### src/rtl/wvfm_loader.sv
// wvfm_loader: streams DEPTH payload bytes into a waveform LUT,
// then checks a trailing 8-bit additive checksum.
module wvfm_loader #(
   parameter int DEPTH = 4096,
   parameter int ABITS = 12
) (
   input  logic             clk,
   input  logic             rst,
   input  logic             start,
   input  logic             abort,
   input  logic [7:0]       s_data,
   input  logic             s_valid,
   output logic             s_ready,
   output logic             lut_we,
   output logic [ABITS-1:0] lut_addr,
   output logic [7:0]       lut_din,
   output logic             busy,
   output logic             done,
   output logic             err
);

   typedef enum logic [1:0] {
      IDLE,
      LOAD,
      CSUM
   } state_t;

   state_t           state_q, state_d;
   logic [ABITS-1:0] addr_q, addr_d;
   logic [7:0]       sum_q, sum_d;
   logic             err_q, err_d;
   logic             done_q, done_d;
   logic             we_q, we_d;
   logic [ABITS-1:0] waddr_q, waddr_d;
   logic [7:0]       wdin_q, wdin_d;

   logic accept;
   logic last;

   // Abort blocks acceptance in its own cycle so no byte slips through.
   assign busy    = (state_q != IDLE);
   assign s_ready = busy && !abort;
   assign accept  = s_valid && s_ready;
   assign last    = (addr_q == ABITS'(DEPTH - 1));

   assign lut_we   = we_q;
   assign lut_addr = waddr_q;
   assign lut_din  = wdin_q;
   assign done     = done_q;
   assign err      = err_q;

   // Next-state: load sequencing, checksum compare and write staging.
   always_comb begin
      state_d = state_q;
      addr_d  = addr_q;
      sum_d   = sum_q;
      err_d   = err_q;
      done_d  = 1'b0;
      we_d    = 1'b0;
      waddr_d = waddr_q;
      wdin_d  = wdin_q;
      unique case (state_q)
         IDLE: begin
            if (start) begin
               state_d = LOAD;
               addr_d  = '0;
               sum_d   = '0;
               err_d   = 1'b0;
            end
         end
         LOAD: begin
            if (abort) begin
               state_d = IDLE;
               err_d   = 1'b1;
            end else if (accept) begin
               we_d    = 1'b1;
               waddr_d = addr_q;
               wdin_d  = s_data;
               sum_d   = sum_q + s_data;
               if (last) begin
                  state_d = CSUM;
               end else begin
                  addr_d = addr_q + 1'b1;
               end
            end
         end
         CSUM: begin
            if (abort) begin
               state_d = IDLE;
               err_d   = 1'b1;
            end else if (accept) begin
               state_d = IDLE;
               done_d  = 1'b1;
               err_d   = (s_data != sum_q);
            end
         end
         default: begin
            state_d = IDLE;
         end
      endcase
   end

   // State and output registers with synchronous reset.
   always_ff @(posedge clk) begin
      if (rst) begin
         state_q <= IDLE;
         addr_q  <= '0;
         sum_q   <= '0;
         err_q   <= 1'b0;
         done_q  <= 1'b0;
         we_q    <= 1'b0;
         waddr_q <= '0;
         wdin_q  <= '0;
      end else begin
         state_q <= state_d;
         addr_q  <= addr_d;
         sum_q   <= sum_d;
         err_q   <= err_d;
         done_q  <= done_d;
         we_q    <= we_d;
         waddr_q <= waddr_d;
         wdin_q  <= wdin_d;
      end
   end

endmodule

### config.mk
export PLATFORM = asap7
export DESIGN_NAME = wvfm_loader
export DESIGN_NICKNAME = d
export VERILOG_FILES = /design/src/rtl/wvfm_loader.sv
export SDC_FILE = /design/constraint.sdc
export NUM_CORES = 1
export LEC_CHECK = 0
export ABC_AREA = 1
export BUFFER_PORTS_ARGS = -buffer_cell BUFx2_ASAP7_75t_R
export CAP_MARGIN = 40
export CORE_MARGIN = 1
export CORE_UTILIZATION = 52
export CORNER = BC
export DETAILED_ROUTE_END_ITERATION = 8
export PLACE_DENSITY = 0.74
export SYNTH_ARGS = -nofsm -noshare
export SYNTH_HDL_FRONTEND = slang
export SYNTH_SLANG_ARGS = --single-unit
export TNS_END_PERCENT = 10
### constraint.sdc
# times in ps, capacitances in fF
create_clock -name clk -period 450 [get_ports clk]
set_clock_uncertainty 10 [all_clocks]
set_input_delay 45 -clock clk [delete_from_list [all_inputs] [get_ports clk]]
set_output_delay 45 -clock clk [all_outputs]
set_load 2 [all_outputs]
# Word-level counts from Yosys, hierarchy flattened
# Index checks and enable logic that the tools add are counted.
# totals
in_bits	13
reg_bits	45
out_inout_bits	25
elab_cells	62
# op_classes
n_eq_ne	12
reduce_logical	14
n_addsub	2
bitwise	3
n_mux	23
# ops
cell	count
2-to-1 mux 12 bit	4
2-to-1 mux 8 bit	3
one-hot mux 12 bit (2 select lines)	1
one-hot mux 8 bit (2 select lines)	1
adder 12 x 1 -> 12 bit (second input constant)	1
== test 12 bit (second input constant)	1
2-to-1 mux 2 bit	6
AND reduction 4 bit	3
!= test 2 bit (second input constant)	5
!= test 3 bit (second input constant)	3
adder 8 bit	1
!= test 8 bit	1
2-to-1 mux 1 bit	6
one-hot mux 2 bit (3 select lines)	1
AND reduction 5 bit	1
nonzero test 2 bit	2
OR reduction 2 bit	2
NOT 1 bit	3
one-hot mux 1 bit (3 select lines)	1
AND reduction 3 bit	1
nonzero test 3 bit	1
== test 2 x 1 -> 1 bit (second input constant)	1
== test 2 bit (second input constant)	1
logical AND 1 bit	2
2 further kinds	2

# Longest topological paths before layout
# Gate-level depths: netlist of the first run.
# logic_depth
depth_word	6
depth_mapped	10
ltp_nobuf	10

# Worst setup path after synthesis of the first run
# Ideal clock, no wire load.
# synth_path
path_kind	reg2reg
startpoint	register addr_q[0]
endpoint	register addr_q[1]
slack_ps	233.9
synth_period_minus_slack_ps	216.1
arrival_time_ps	190.8
setup_ps	15.3
path_stages_with_launch	8
path_buffers	0
required_ps	424.7
cell_sequence	DFFHQNx1 NOR2x2 NAND2x2 NOR2x2 NAND3x2 AOI21x1 AND2x2 NOR2x2
# synth_between
elab_chain_cells	5
elab_cells_between_ends	8
cone_classes	add/sub: 1; eq/ne: 2; mux: 4; reduce/logical: 1
# synth_rtl
element	line_no	source
from (decl)	29	logic [ABITS-1:0] addr_q, addr_d;
from (signal assigned)	116	addr_q <= addr_d;
adder 12 x 1 -> 12 bit	83	addr_d = addr_q + 1'b1;
2-to-1 mux 12 bit	80	if (last) begin
2-to-1 mux 12 bit	75	end else if (accept) begin
2-to-1 mux 12 bit	72	if (abort) begin
one-hot mux 12 bit (2 select lines)	62	unique case (state_q)
# Several ways; a longest one is shown, not always the timed one. The select of a mux whose other input is x is not followed.
# A chain may end at the register's enable or synchronous reset.

# Worst setup path after layout of the first run
# layout_path
startpoint	register state_q[1]
endpoint	register sum_q[3]
# layout_between
elab_chain_cells	5
elab_cells_between_ends	11
cone_classes	eq/ne: 4; mux: 1; reduce/logical: 6
# layout_rtl
element	line_no	source
from (decl)	28	state_t state_q, state_d;
from (signal assigned)	115	state_q <= state_d;
nonzero test 2 bit	41	assign busy = (state_q != IDLE);
logical AND 1 bit	42	assign s_ready = busy && !abort;
logical AND 1 bit	43	assign accept = s_valid && s_ready;
!= test 2 bit (no line)	n/a	
AND reduction 4 bit (no line)	n/a	
to (signal assigned)	117	sum_q <= sum_d;
to (decl)	30	logic [7:0] sum_q, sum_d;
# Several ways; a longest one is shown, not always the timed one.

==> results of run 1 <==
[logic make-up (layout without fill, tap and decap cells)]
family,Yosys count,in the layout,share of synthesized area
compound gates,98,98,0.2586
xor+xnor,16,16,0.06313
fa+ha+maj,1,1,0.005022
buf+inv,80,114,0.1019
flops,45,45,0.3228
simple gates,101,101,0.2486
[cells in the final DEF (no fill, tap or decap), drive strengths merged]
cell / count
AOI21: 33
XOR2: 10
DFFHQN: 45
OR4: 2
BUF: 46
NAND3: 8
AND2: 7
OA211: 1
OR2: 2
AND3: 8
OAI21: 14
OR5: 1
AO21: 13
OA21: 37
NOR2: 30
XNOR2: 6
INV: 68
FA: 1
NOR3: 1
NAND2: 42
[where the power goes]
group	internal (mW)	total, mW	leakage (nW)	switching (mW)
clock network	0.0751	0.128	1.13	0.0528
logic	0.0261	0.0635	20.7	0.0375
registers	0.157	0.161	7.39	0.00411
total	0.258	0.352	29.2	0.0944
[cells in the mapped netlist, drive strengths merged]
| library cell | number | area [sq um] |
|---|---|---|
| AO21 | 13 | 1.137 |
| NAND2 | 42 | 3.732 |
| FA | 1 | 0.2041 |
| NAND3 | 8 | 1.414 |
| OR2 | 2 | 0.1750 |
| OAI21 | 14 | 1.633 |
| AND2 | 7 | 0.6124 |
| NOR2 | 30 | 2.974 |
| OR4 | 2 | 0.2041 |
| OA211 | 1 | 0.1166 |
| NOR3 | 1 | 0.1604 |
| AND3 | 8 | 0.7144 |
| AOI21 | 33 | 3.849 |
| INV | 68 | 3.120 |
| OR5 | 1 | 0.1166 |
| XOR2 | 10 | 1.604 |
| DFFHQN | 45 | 13.12 |
| BUF | 12 | 1.021 |
| OA21 | 37 | 3.776 |
| XNOR2 | 6 | 0.9623 |
[cell type report]
type	instances	area (sq um)	share of cell area
multi-input combinational	216	23.39	0.5128
inverter	68	3.120	0.06841
sequential	45	13.12	0.2877
tap	64	1.866	0.04092
timing repair buffer	38	2.843	0.06234
clock buffer	8	1.268	0.02781
[registers in the layout (all words and copies together) (netlist names)]
name and count:
addr_q 12, lut_addr 12, lut_din 8, sum_q 8
state_q 2, done 1, err 1, lut_we 1
[how the worst max path moves through the flow]
stage,slack [ps],startpoint,end,cells past startpoint
2_1_floorplan,234,addr_q[0],addr_q[1],7
6_report,94,state_q[1],sum_q[3],7
5_1_grt,79,state_q[1],sum_q[3],7
4_1_cts,99,state_q[1],sum_q[3],7
3_3_place_gp,110,state_q[1],sum_q[3],7
3_5_place_dp,105,state_q[1],sum_q[3],7
[worst max-delay path, cell delays in order, from the launching register on]
cell and delay [ps]:
DFFHQNx1 61, INVx3 10, NOR2x2 15, AND3x1 82, INVx1 100, AO21x1 32
AO21x1 18, AOI21x1 9
[routing by layer]
metal	GRT usage	share of wire
M7	0	0
M6	0	0
M5	0.01979	0.028
M4	0.02173	0.075
M3	0.1525	0.49
M2	0.1692	0.41
==> qor.txt, run 1 <==
ROUTING
----------------------------------------------------------------------------------------------------
Number of nets still failing antenna checks after routing .............................            0
Average routed wire per standard cell .................................................     1.617 um
DRT M2 WL .............................................................................       291 um
Number of violations reported at the end of detailed-routing iteration 0 ..............           28
Routed vias ...........................................................................        2,759
M3 wire len ...........................................................................       345 um
Total wire length after detailed routing ..............................................       710 um
Detailed Routing Iterations Pass 1 ....................................................            2
Total length of routed M4 wires .......................................................        53 um
Remaining design rule violation count .................................................            0
Mean number of vias per cell ..........................................................        6.285

TIMING
----------------------------------------------------------------------------------------------------
Headroom to the max-slew limit ........................................................       0.4962
Minimum hold slack ....................................................................     5.654 ps
Post-layout worst setup margin ........................................................     94.09 ps
Final worst path period need ..........................................................     355.9 ps
RSZ-0062 raised after global routing ..................................................           no
Least-Margin Pin Slew .................................................................     161.2 ps
Final Max Tran Viols ..................................................................            0
Hold Fails Final Rpt ..................................................................            0
Setup TNS .............................................................................         0 ps
Maximum operating frequency ...........................................................    2.810 GHz
Final setup violation count ...........................................................            0
Part of the cycle the worst path needs ................................................       0.7909

SETUP PATH
----------------------------------------------------------------------------------------------------
Endpoint of the worst-slack reg-to-reg timing path ....................................     sum_q[3]
Worst Reg-to-Reg Cells ................................................................            7
Data required time at the worst endpoint ..............................................       470 ps
Maximum fanout count along the critical path ..........................................           25
Setup slack of the worst register-to-register path ....................................        94 ps
Worst setup SP type ...................................................................         flop
Critical Setup Path Class ............................................................. flop to flop
Setup crit end kind ...................................................................         flop
Data arrival time of the critical path ................................................       376 ps
Origin of the critical flop-to-flop path ..............................................   state_q[1]

PLACE
----------------------------------------------------------------------------------------------------
Dpl cell area .........................................................................  44.34 sq um
Estimated wirelength of the detail-placed design ......................................     538.6 um
Placed cell count .....................................................................          431
Worst-case setup slack after placement ................................................     104.8 ps
GP Congestion .........................................................................       0.5688
Number of port buffers ................................................................           37

MIN PATH
----------------------------------------------------------------------------------------------------
Origin of the worst min-delay path ....................................................      s_valid
Hold crit path type ................................................................... input pin to flop
Worst hold path endpoint ..............................................................       lut_we
Count of cells along the worst hold path ..............................................            2

LAYOUT
----------------------------------------------------------------------------------------------------
Share of layout cells above drive strength 1 ..........................................       0.3227
Final Instance Count excl. Fillers ....................................................          439
Final net count .......................................................................          388
Area overhead of the layout relative to synthesis .....................................       12.20%
Fin area ..............................................................................  45.61 sq um
Final standard cell utilization of the core ...........................................       0.5997
Count of filler cells inserted in the layout ..........................................          458
Antenna Diode Count ...................................................................            0

CLOCKING
----------------------------------------------------------------------------------------------------
Count of hold-fix buffers inserted at cts .............................................            0
Cell at the root of the clock tree ....................................................        BUFx2
Post-CTS setup-driven buffer insertion count ..........................................            0
Inserted Clock Buffers ................................................................            5
Maximum clock path buffer count .......................................................            2
Clock insertion delay at the later pin of the skew report .............................        42 ps
Level count of the clock H-tree .......................................................            2
TritonCTS clock tree ..................................................................        built
Post-CTS Resized ......................................................................            0
Number of clock sinks .................................................................           45
Clock-pin slew reported for the worst setup and hold paths after clock tree synthesis .        30 ps

SYNTH
----------------------------------------------------------------------------------------------------
Post-synthesis area per instance ...................................................... 0.1192 sq um
Netlist cell types ....................................................................           28
Post-Syn Area .........................................................................  40.65 sq um
Synth warnings ........................................................................            1
Synth Instances .......................................................................          341
Sequential area share after synthesis .................................................       0.3228
Synthesized net count .................................................................          355
Post-synthesis register bit count .....................................................           45

GLOBAL ROUTING
----------------------------------------------------------------------------------------------------
Overflow left after global routing ....................................................            0
First-pass GRT wire length ............................................................     1.174 mm
Pin count of the biggest net entering global routing ..................................           26
Total global-route track usage ........................................................      0.07492
Number of global-route vias before repair .............................................        2,609

FLOORPLANNING
----------------------------------------------------------------------------------------------------
Effective utilization at floorplan ....................................................       0.5345
Die span in y .........................................................................     10.84 um
Die Width .............................................................................     10.84 um
Area of the core ......................................................................  76.05 sq um
Site row count ........................................................................           32
Die Area ..............................................................................  117.5 sq um
Total I/O pin count ...................................................................           38

FLOW RUN
----------------------------------------------------------------------------------------------------
Reported max-cap violation count ......................................................            0

PWR
----------------------------------------------------------------------------------------------------
Static power due to leakage ...........................................................     29.23 nW
Power after layout ....................................................................     352.0 uW
P per Cell Area ....................................................................... 7719 nW/um^2
Peak supply drop ......................................................................      2384 uV

OUTCOME
----------------------------------------------------------------------------------------------------
Result of the run ..................................................................... finished, final reports clean

Power figures use the tool's default switching activity.
==> inputs of run 2 (changes only) <==
--- a/config.mk
+++ b/config.mk
@@ -5,14 +5,14 @@
 export SDC_FILE = /design/constraint.sdc
 export NUM_CORES = 1
 export LEC_CHECK = 0
-export ABC_AREA = 1
+export ABC_AREA = 0
 export BUFFER_PORTS_ARGS = -buffer_cell BUFx2_ASAP7_75t_R
 export CAP_MARGIN = 40
 export CORE_MARGIN = 1
 export CORE_UTILIZATION = 52
 export CORNER = BC
 export DETAILED_ROUTE_END_ITERATION = 8
-export PLACE_DENSITY = 0.74
+export PLACE_DENSITY = 0.77
 export SYNTH_ARGS = -nofsm -noshare
 export SYNTH_HDL_FRONTEND = slang
 export SYNTH_SLANG_ARGS = --single-unit
==> constraint.sdc (replaced) <==
# times in ps, capacitances in fF
create_clock -name clk -period 290 [get_ports clk]
set_clock_uncertainty 10 [all_clocks]
set_input_delay 29 -clock clk [delete_from_list [all_inputs] [get_ports clk]]
set_output_delay 29 -clock clk [all_outputs]
set_load 2 [all_outputs]
==> qor.txt, run 2 <==
TIMING
----------------------------------------------------------------------------------------------------
Final setup violation count ...........................................................            0   unchanged
Maximum operating frequency ...........................................................    4.018 GHz   +43%
Part of the cycle the worst path needs ................................................       0.8581   +0.06722
Setup TNS .............................................................................         0 ps   unchanged
Hold Fails Final Rpt ..................................................................            0   unchanged
Headroom to the max-slew limit ........................................................       0.7426   +0.2464
Final worst path period need ..........................................................     248.9 ps   -107.1 ps
Least-Margin Pin Slew .................................................................     82.38 ps   -78.85 ps
RSZ-0062 raised after global routing ..................................................           no
Final Max Tran Viols ..................................................................            0   unchanged

PWR
----------------------------------------------------------------------------------------------------
Power after layout ....................................................................     520.2 uW   +48%
Static power due to leakage ...........................................................     27.71 nW   -5.2%
Peak supply drop ......................................................................      3881 uV   +63%
P per Cell Area ....................................................................... 12,440 nW/um^2   +61%

GLOBAL ROUTING
----------------------------------------------------------------------------------------------------
First-pass GRT wire length ............................................................     1.102 mm   -6.1%
Number of global-route vias before repair .............................................        2,462   -5.6%
Total global-route track usage ........................................................      0.07669   +0.001775
Pin count of the biggest net entering global routing ..................................           21   -19%
Overflow left after global routing ....................................................            0   unchanged

CLOCKING
----------------------------------------------------------------------------------------------------
TritonCTS clock tree ..................................................................        built
Number of clock sinks .................................................................           45   unchanged
Inserted Clock Buffers ................................................................            5   unchanged
Clock insertion delay at the later pin of the skew report .............................        42 ps   about the same
Level count of the clock H-tree .......................................................            2   unchanged
Cell at the root of the clock tree ....................................................        BUFx2
Maximum clock path buffer count .......................................................            2   unchanged
Clock-pin slew reported for the worst setup and hold paths after clock tree synthesis .        33 ps   +3 ps
Post-CTS setup-driven buffer insertion count ..........................................            0   unchanged

ROUTING
----------------------------------------------------------------------------------------------------
Remaining design rule violation count .................................................            0   unchanged
Routed vias ...........................................................................        2,693   -2.4%
Detailed Routing Iterations Pass 1 ....................................................            2   unchanged
Mean number of vias per cell ..........................................................        6.716   +6.9%
Number of nets still failing antenna checks after routing .............................            0   unchanged
Average routed wire per standard cell .................................................     1.631 um   +0.84%
Total wire length after detailed routing ..............................................       654 um   -7.9%
Number of violations reported at the end of detailed-routing iteration 0 ..............           70   +150%

MIN PATH
----------------------------------------------------------------------------------------------------
Hold crit path type ................................................................... input pin to flop
Count of cells along the worst hold path ..............................................            2   unchanged
Origin of the worst min-delay path ....................................................    s_data[6]
Worst hold path endpoint ..............................................................   lut_din[6]

PLACE
----------------------------------------------------------------------------------------------------
Number of port buffers ................................................................           37   unchanged
GP Congestion .........................................................................       0.5222   -8.2%
Estimated wirelength of the detail-placed design ......................................     480.6 um   -11%

FLOORPLANNING
----------------------------------------------------------------------------------------------------
Area of the core ......................................................................  67.80 sq um   -11%
Effective utilization at floorplan ....................................................       0.5454   +0.01087
Die Width .............................................................................     10.43 um   -3.8%
Total I/O pin count ...................................................................           38   unchanged
Die Area ..............................................................................  108.8 sq um   -7.4%
Site row count ........................................................................           30   -6.3%
Die span in y .........................................................................     10.43 um   -3.8%

SYNTH
----------------------------------------------------------------------------------------------------
Post-synthesis area per instance ...................................................... 0.1212 sq um   +1.7%
Xor-xnor portion of the synthesized cell area .........................................      0.05639   -0.006740
Synth Instances .......................................................................          305   -11%
Netlist cell types ....................................................................           32   +14%
Asr flop ratio synth ..................................................................            0   unchanged
Dominant combinational cell family by area after synthesis ............................ compound AO/OA/AOI/OAI gates
Leading cell type by number of instances after synthesis ..............................        INVx1
Post-synthesis register bit count .....................................................           45   unchanged
Post-Syn Area .........................................................................  36.98 sq um   -9.0%
Synthesized net count .................................................................          319   -10%
Fraction of synthesized cell area taken by the top area cell type .....................       0.3549   +0.03208
Ranking of synthesized cells by area .................................................. DFFHQNx1 (35%), OA211x2 (8.8%), INVx1 (6.9%)
Area share of fa/ha/maj cells after synthesis .........................................      0.02326   +0.01824
Synth warnings ........................................................................            1   unchanged
Most instantiated flip-flop cell in the synthesis netlist .............................     DFFHQNx1
Cell types with the highest counts after synthesis .................................... INVx1 (58), DFFHQNx1 (45), OA211x2 (28)
Cell type with the largest total area after synthesis .................................     DFFHQNx1
Post-synthesis share of cell area spent on and, or, nand and nor gates ................       0.2248   -0.02380
Area fraction in compound gates after synthesis .......................................       0.2295   -0.02911
Sequential area share after synthesis .................................................       0.3549   +0.03208

SETUP PATH
----------------------------------------------------------------------------------------------------
Origin of the critical flop-to-flop path ..............................................     sum_q[0]
Setup crit end kind ...................................................................         flop
Critical Setup Path Class ............................................................. flop to flop
Maximum fanout count along the critical path ..........................................            3   -88%
Setup slack of the worst register-to-register path ....................................        41 ps   -53 ps
Data required time at the worst endpoint ..............................................       309 ps   -161 ps
Endpoint of the worst-slack reg-to-reg timing path ....................................     sum_q[6]
Worst Reg-to-Reg Cells ................................................................           10   +3
Data arrival time of the critical path ................................................       268 ps   -108 ps
Worst setup SP type ...................................................................         flop

LAYOUT
----------------------------------------------------------------------------------------------------
Final net count .......................................................................          354   -8.8%
Most used cells in the layout excluding fill and tap cells ............................ INVx1 (58), BUFx2 (46), DFFHQNx1 (45)
Count of filler cells inserted in the layout ..........................................          363   -21%
Final standard cell utilization of the core ...........................................       0.6168   +0.01708
Share of layout cells above drive strength 1 ..........................................       0.4282   +0.1055
Commonest non-fill, non-tap cell in the layout ........................................        INVx1
Antenna Diode Count ...................................................................            0   unchanged
Area overhead of the layout relative to synthesis .....................................       13.09%

OUTCOME
----------------------------------------------------------------------------------------------------
Result of the run ..................................................................... finished, final reports clean

FLOW RUN
----------------------------------------------------------------------------------------------------
Reported max-cap violation count ......................................................            0   unchanged

run 2: cell types whose count changed after synthesis, moves of 7 or more:
cell,before,now
OA21x2,37,16
OA211x2,1,28
OR2x2,2,17
OR3x1,0,11
NOR2x1,24,10
XNOR2x2,6,13
NAND2x1,41,17
AOI21x1,33,4
XOR2x2,10,0
NAND3x1,7,0
INVx1,65,58
OAI21x1,14,5
run 2: area by class of cell:
class | instances | area, sq um | share of cell area
inverters | 61 | 2.712 | 0.06485
clock buffers | 7 | 1.035 | 0.02476
multi-input cells | 182 | 19.74 | 0.4721
repair buffers | 45 | 3.339 | 0.07985
well taps | 60 | 1.750 | 0.04184
clock inverters | 1 | 0.1166 | 0.002789
flip-flops and latches | 45 | 13.12 | 0.3138
run 2: logic make-up after synthesis:
family | count (synthesis)
adders and majority gates | 6
buffers and inverters | 78
AOI/OAI and AO/OA | 73
xor gates and xnor gates | 13
and+or+nand+nor | 90
DFF | 45
run 2: what timing repair did:
action	CTS	global route
hold endpoints to repair	7	0
gates resized for setup	0	0
hold buffers	4	0
run 2: through the flow:
step	hold WS, ps	worst slack, ps	std cells	instance area [sq um]
floorplan	19.13	57.45	305	36.97
CTS	0.6761	40.77	401	41.82
finish	0.8049	41.14	401	41.82
global route	0.2480	34.45	401	41.82
global placement	36.04	52.42	389	40.37
detailed placement	35.64	49.35	389	40.37
run 2: worst max path at each step:
| stage | startpoint | endpoint | slack [ps] |
|---|---|---|---|
| floorplan | sum_q[0] | sum_q[6] | 57 |
| global placement | addr_q[5] | addr_q[7] | 52 |
| detailed placement | addr_q[5] | addr_q[7] | 49 |
| CTS | sum_q[0] | sum_q[6] | 41 |
| global route | sum_q[0] | sum_q[6] | 34 |
| finish | sum_q[0] | sum_q[6] | 41 |
run 2: power by group:
part | internal (mW) | switching [mW]
sequential | 0.243 | 0.00550
clock | 0.0968 | 0.0865
combinational | 0.0436 | 0.0446
run 2: metal layers:
metal / global-route usage / wire length [um]
M2: 0.1889 / 268
M3: 0.1401 / 303
M4: 0.02365 / 65
M5: 0.02229 / 18
M6: 0 / 0
M7: 0 / 0
run 2: worst max-delay path: stages, from the launching register on:
cell,delay [ps]
DFFHQNx1,48
INVx1,15
AND2x2,20
FAx1,21
INVx1,12
MAJx2,23
AOI221x1,11
OR2x2,17
XNOR2x2,26
OA211x2,23
AOI211x1,10
==> inputs of run 3 (changes only) <==
--- a/config.mk
+++ b/config.mk
@@ -6,13 +6,13 @@
 export NUM_CORES = 1
 export LEC_CHECK = 0
 export ABC_AREA = 0
-export BUFFER_PORTS_ARGS = -buffer_cell BUFx2_ASAP7_75t_R
 export CAP_MARGIN = 40
 export CORE_MARGIN = 1
 export CORE_UTILIZATION = 52
 export CORNER = BC
 export DETAILED_ROUTE_END_ITERATION = 8
-export PLACE_DENSITY = 0.77
+export DONT_BUFFER_PORTS = 1
+export PLACE_DENSITY = 0.72
 export SYNTH_ARGS = -nofsm -noshare
 export SYNTH_HDL_FRONTEND = slang
 export SYNTH_SLANG_ARGS = --single-unit
==> qor.txt, run 3 (synthesis results as in run 2) <==
MIN PATH
----------------------------------------------------------------------------------------------------
Origin of the worst min-delay path ....................................................    s_data[0]
Worst hold path endpoint ..............................................................     sum_q[0]
Hold crit path type ................................................................... input pin to flop
Count of cells along the worst hold path ..............................................            3   +1

CLOCKING
----------------------------------------------------------------------------------------------------
Inserted Clock Buffers ................................................................            5   unchanged
Number of clock sinks .................................................................           45   unchanged
Cell at the root of the clock tree ....................................................        BUFx2
Clock-pin slew reported for the worst setup and hold paths after clock tree synthesis .        33 ps   about the same
TritonCTS clock tree ..................................................................        built
Level count of the clock H-tree .......................................................            2   unchanged
Post-CTS Resized ......................................................................            0   unchanged
Clock insertion delay at the later pin of the skew report .............................        42 ps   about the same
Post-CTS setup-driven buffer insertion count ..........................................            0   unchanged
Maximum clock path buffer count .......................................................            2   unchanged

ROUTING
----------------------------------------------------------------------------------------------------
Detailed Routing Iterations Pass 1 ....................................................            4   +2
Remaining design rule violation count .................................................            0   unchanged
Number of violations reported at the end of detailed-routing iteration 0 ..............           68   -2.9%
Total wire length after detailed routing ..............................................       677 um   +3.5%
Number of nets still failing antenna checks after routing .............................            0   unchanged
Mean number of vias per cell ..........................................................        6.668   -0.70%
Routed vias ...........................................................................        2,574   -4.4%
Average routed wire per standard cell .................................................     1.754 um   +7.5%

GLOBAL ROUTING
----------------------------------------------------------------------------------------------------
Global routing usage on M2 ............................................................       0.1878   -0.001194
Grt M4 use ............................................................................      0.02550   +0.001848
Busiest metal layer after global routing ..............................................           M2
First-pass GRT wire length ............................................................     1.099 mm   -0.27%
Pin count of the biggest net entering global routing ..................................           35   +67%
Number of global-route vias before repair .............................................        2,340   -5.0%
GR Layer Usage M3 .....................................................................       0.1415   +0.001420
Overflow left after global routing ....................................................            0   unchanged
Total global-route track usage ........................................................      0.07700   +0.0003102

LAYOUT
----------------------------------------------------------------------------------------------------
Antenna Diode Count ...................................................................            0   unchanged
Count of filler cells inserted in the layout ..........................................          362   -0.28%
Fin area ..............................................................................  40.69 sq um   -2.7%
Final Instance Count excl. Fillers ....................................................          386   -3.7%
Area overhead of the layout relative to synthesis .....................................       10.05%
Share of layout cells above drive strength 1 ..........................................       0.4018   -0.02631
Most used cells in the layout excluding fill and tap cells ............................ INVx1 (58), DFFHQNx1 (45), BUFx2 (33)
Storage cell area .....................................................................  13.12 sq um   unchanged
Commonest non-fill, non-tap cell in the layout ........................................        INVx1
Multi-input combinational cell area ...................................................  19.74 sq um   unchanged
Final net count .......................................................................          339   -4.2%

PWR
----------------------------------------------------------------------------------------------------
Internal power summed over all cells ..................................................     380.9 uW   -0.70%
Power share of the combinational group ................................................        0.157   -0.013
Clock network fraction of total power .................................................        0.357   +0.005
P per Cell Area ....................................................................... 12,560 nW/um^2   +0.97%
Reported net switching power ..........................................................     130.2 uW   -4.7%
Peak supply drop ......................................................................      3696 uV   -4.7%
Share of total power in sequential cells ..............................................        0.486   +0.008
Sw Share ..............................................................................       0.2547   -0.007820
Static power due to leakage ...........................................................     26.74 nW   -3.5%

PLACE
----------------------------------------------------------------------------------------------------
Dpl cell area .........................................................................  37.50 sq um   -7.1%
Placed cell count .....................................................................          350   -10%
Number of port buffers ................................................................            0   -100%
Worst-case setup slack after placement ................................................     49.15 ps   -0.1972 ps
GP Congestion .........................................................................       0.5560   +6.5%
Estimated wirelength of the detail-placed design ......................................       461 um   -4.1%

TIMING
----------------------------------------------------------------------------------------------------
Final setup violation count ...........................................................            0   unchanged
Setup TNS .............................................................................         0 ps   unchanged
Hold Fails Final Rpt ..................................................................            0   unchanged
Post-layout worst setup margin ........................................................     43.12 ps   +1.978 ps
Least-Margin Pin Slew .................................................................     124.1 ps   +41.70 ps
Final worst path period need ..........................................................     246.9 ps   -1.978 ps
Part of the cycle the worst path needs ................................................       0.8513   -0.006822
Maximum operating frequency ...........................................................    4.051 GHz   +0.80%
RSZ-0062 raised after global routing ..................................................           no
Headroom to the max-slew limit ........................................................       0.6123   -0.1303
Final Max Tran Viols ..................................................................            0   unchanged

SETUP PATH
----------------------------------------------------------------------------------------------------
Endpoint of the worst-slack reg-to-reg timing path ....................................     sum_q[6]
Data arrival time of the critical path ................................................       267 ps   about the same
Worst setup SP type ...................................................................         flop
Data required time at the worst endpoint ..............................................       310 ps   +2 ps
Worst Reg-to-Reg Cells ................................................................           10   unchanged
Setup slack of the worst register-to-register path ....................................        43 ps   +2 ps
Setup crit end kind ...................................................................         flop
Maximum fanout count along the critical path ..........................................            3   unchanged
Origin of the critical flop-to-flop path ..............................................     sum_q[0]
Critical Setup Path Class ............................................................. flop to flop

FLOORPLANNING
----------------------------------------------------------------------------------------------------
Effective utilization at floorplan ....................................................       0.5454   unchanged
Area of the core ......................................................................  67.80 sq um   unchanged
Die Width .............................................................................     10.43 um   unchanged
Total I/O pin count ...................................................................           38   unchanged
Site row count ........................................................................           30   unchanged
Die Area ..............................................................................  108.8 sq um   unchanged
Die span in y .........................................................................     10.43 um   unchanged

OUTCOME
----------------------------------------------------------------------------------------------------
Result of the run ..................................................................... finished, final reports clean

FLOW RUN
----------------------------------------------------------------------------------------------------
Reported max-cap violation count ......................................................            0   unchanged

-- run 3: worst max-delay path: stages (launching register included) --
cell      delay (ps)
DFFHQNx1          48
INVx1             14
AND2x2            20
FAx1              21
INVx1             11
MAJx2             23
AOI221x1          11
OR2x2             16
XNOR2x2           26
OA211x2           23
AOI211x1          10
-- run 3: how the worst max path moves through the flow --
stage              start   endpoint  slack [ps]  cells past startpoint
6_report        sum_q[0]   sum_q[6]          43                     10
5_1_grt         sum_q[0]   sum_q[6]          37                     10
2_1_floorplan   sum_q[0]   sum_q[6]          57                     10
3_3_place_gp   addr_q[5]  addr_q[7]          52                      6
4_1_cts         sum_q[0]   sum_q[6]          44                     10
3_5_place_dp   addr_q[5]  addr_q[7]          49                      6
-- run 3: power groups by stage --
stage               sequential [mW]  clock, mW  combinational, mW
floorplan                     0.256          0             0.0726
global placement              0.258          0             0.0703
detailed placement            0.258          0             0.0705
CTS                           0.249      0.183             0.0797
global route                  0.249      0.191             0.0836
finish                        0.249      0.182             0.0802
-- run 3: cell type report --
class	count	share of cell area
multi-input cells	182	0.4851
clock buffers	7	0.02544
well taps	60	0.04300
repair buffers	30	0.05446
inverters	61	0.06664
clock inverters	1	0.002866
flip-flops and latches	45	0.3225
-- run 3: what timing repair did --
action / 4_1_cts / 5_1_grt
endpoints found under the setup margin: 0 / 0
hold buffers: 26 / 2
endpoints found under the hold margin: 21 / 2
-- run 3: metrics by stage --
| stage | utilization | power, mW | hold slack (ps) |
|---|---|---|---|
| after floorplan | - | 0.3286 | 19.13 |
| after global placement | 0.5531 | 0.3279 | 14.74 |
| after detailed placement | 0.5531 | 0.3281 | 15.01 |
| after CTS | 0.5981 | 0.5117 | 0.02958 |
| after global routing | 0.6002 | 0.5236 | 1.853 |
| final | 0.6002 | 0.5111 | 2.551 |
-- run 3: routing by layer --
layer	share of wire	wire length, um
M7	0	0
M6	0	0
M5	0.032	22
M4	0.10	68
M3	0.44	297
M2	0.43	288
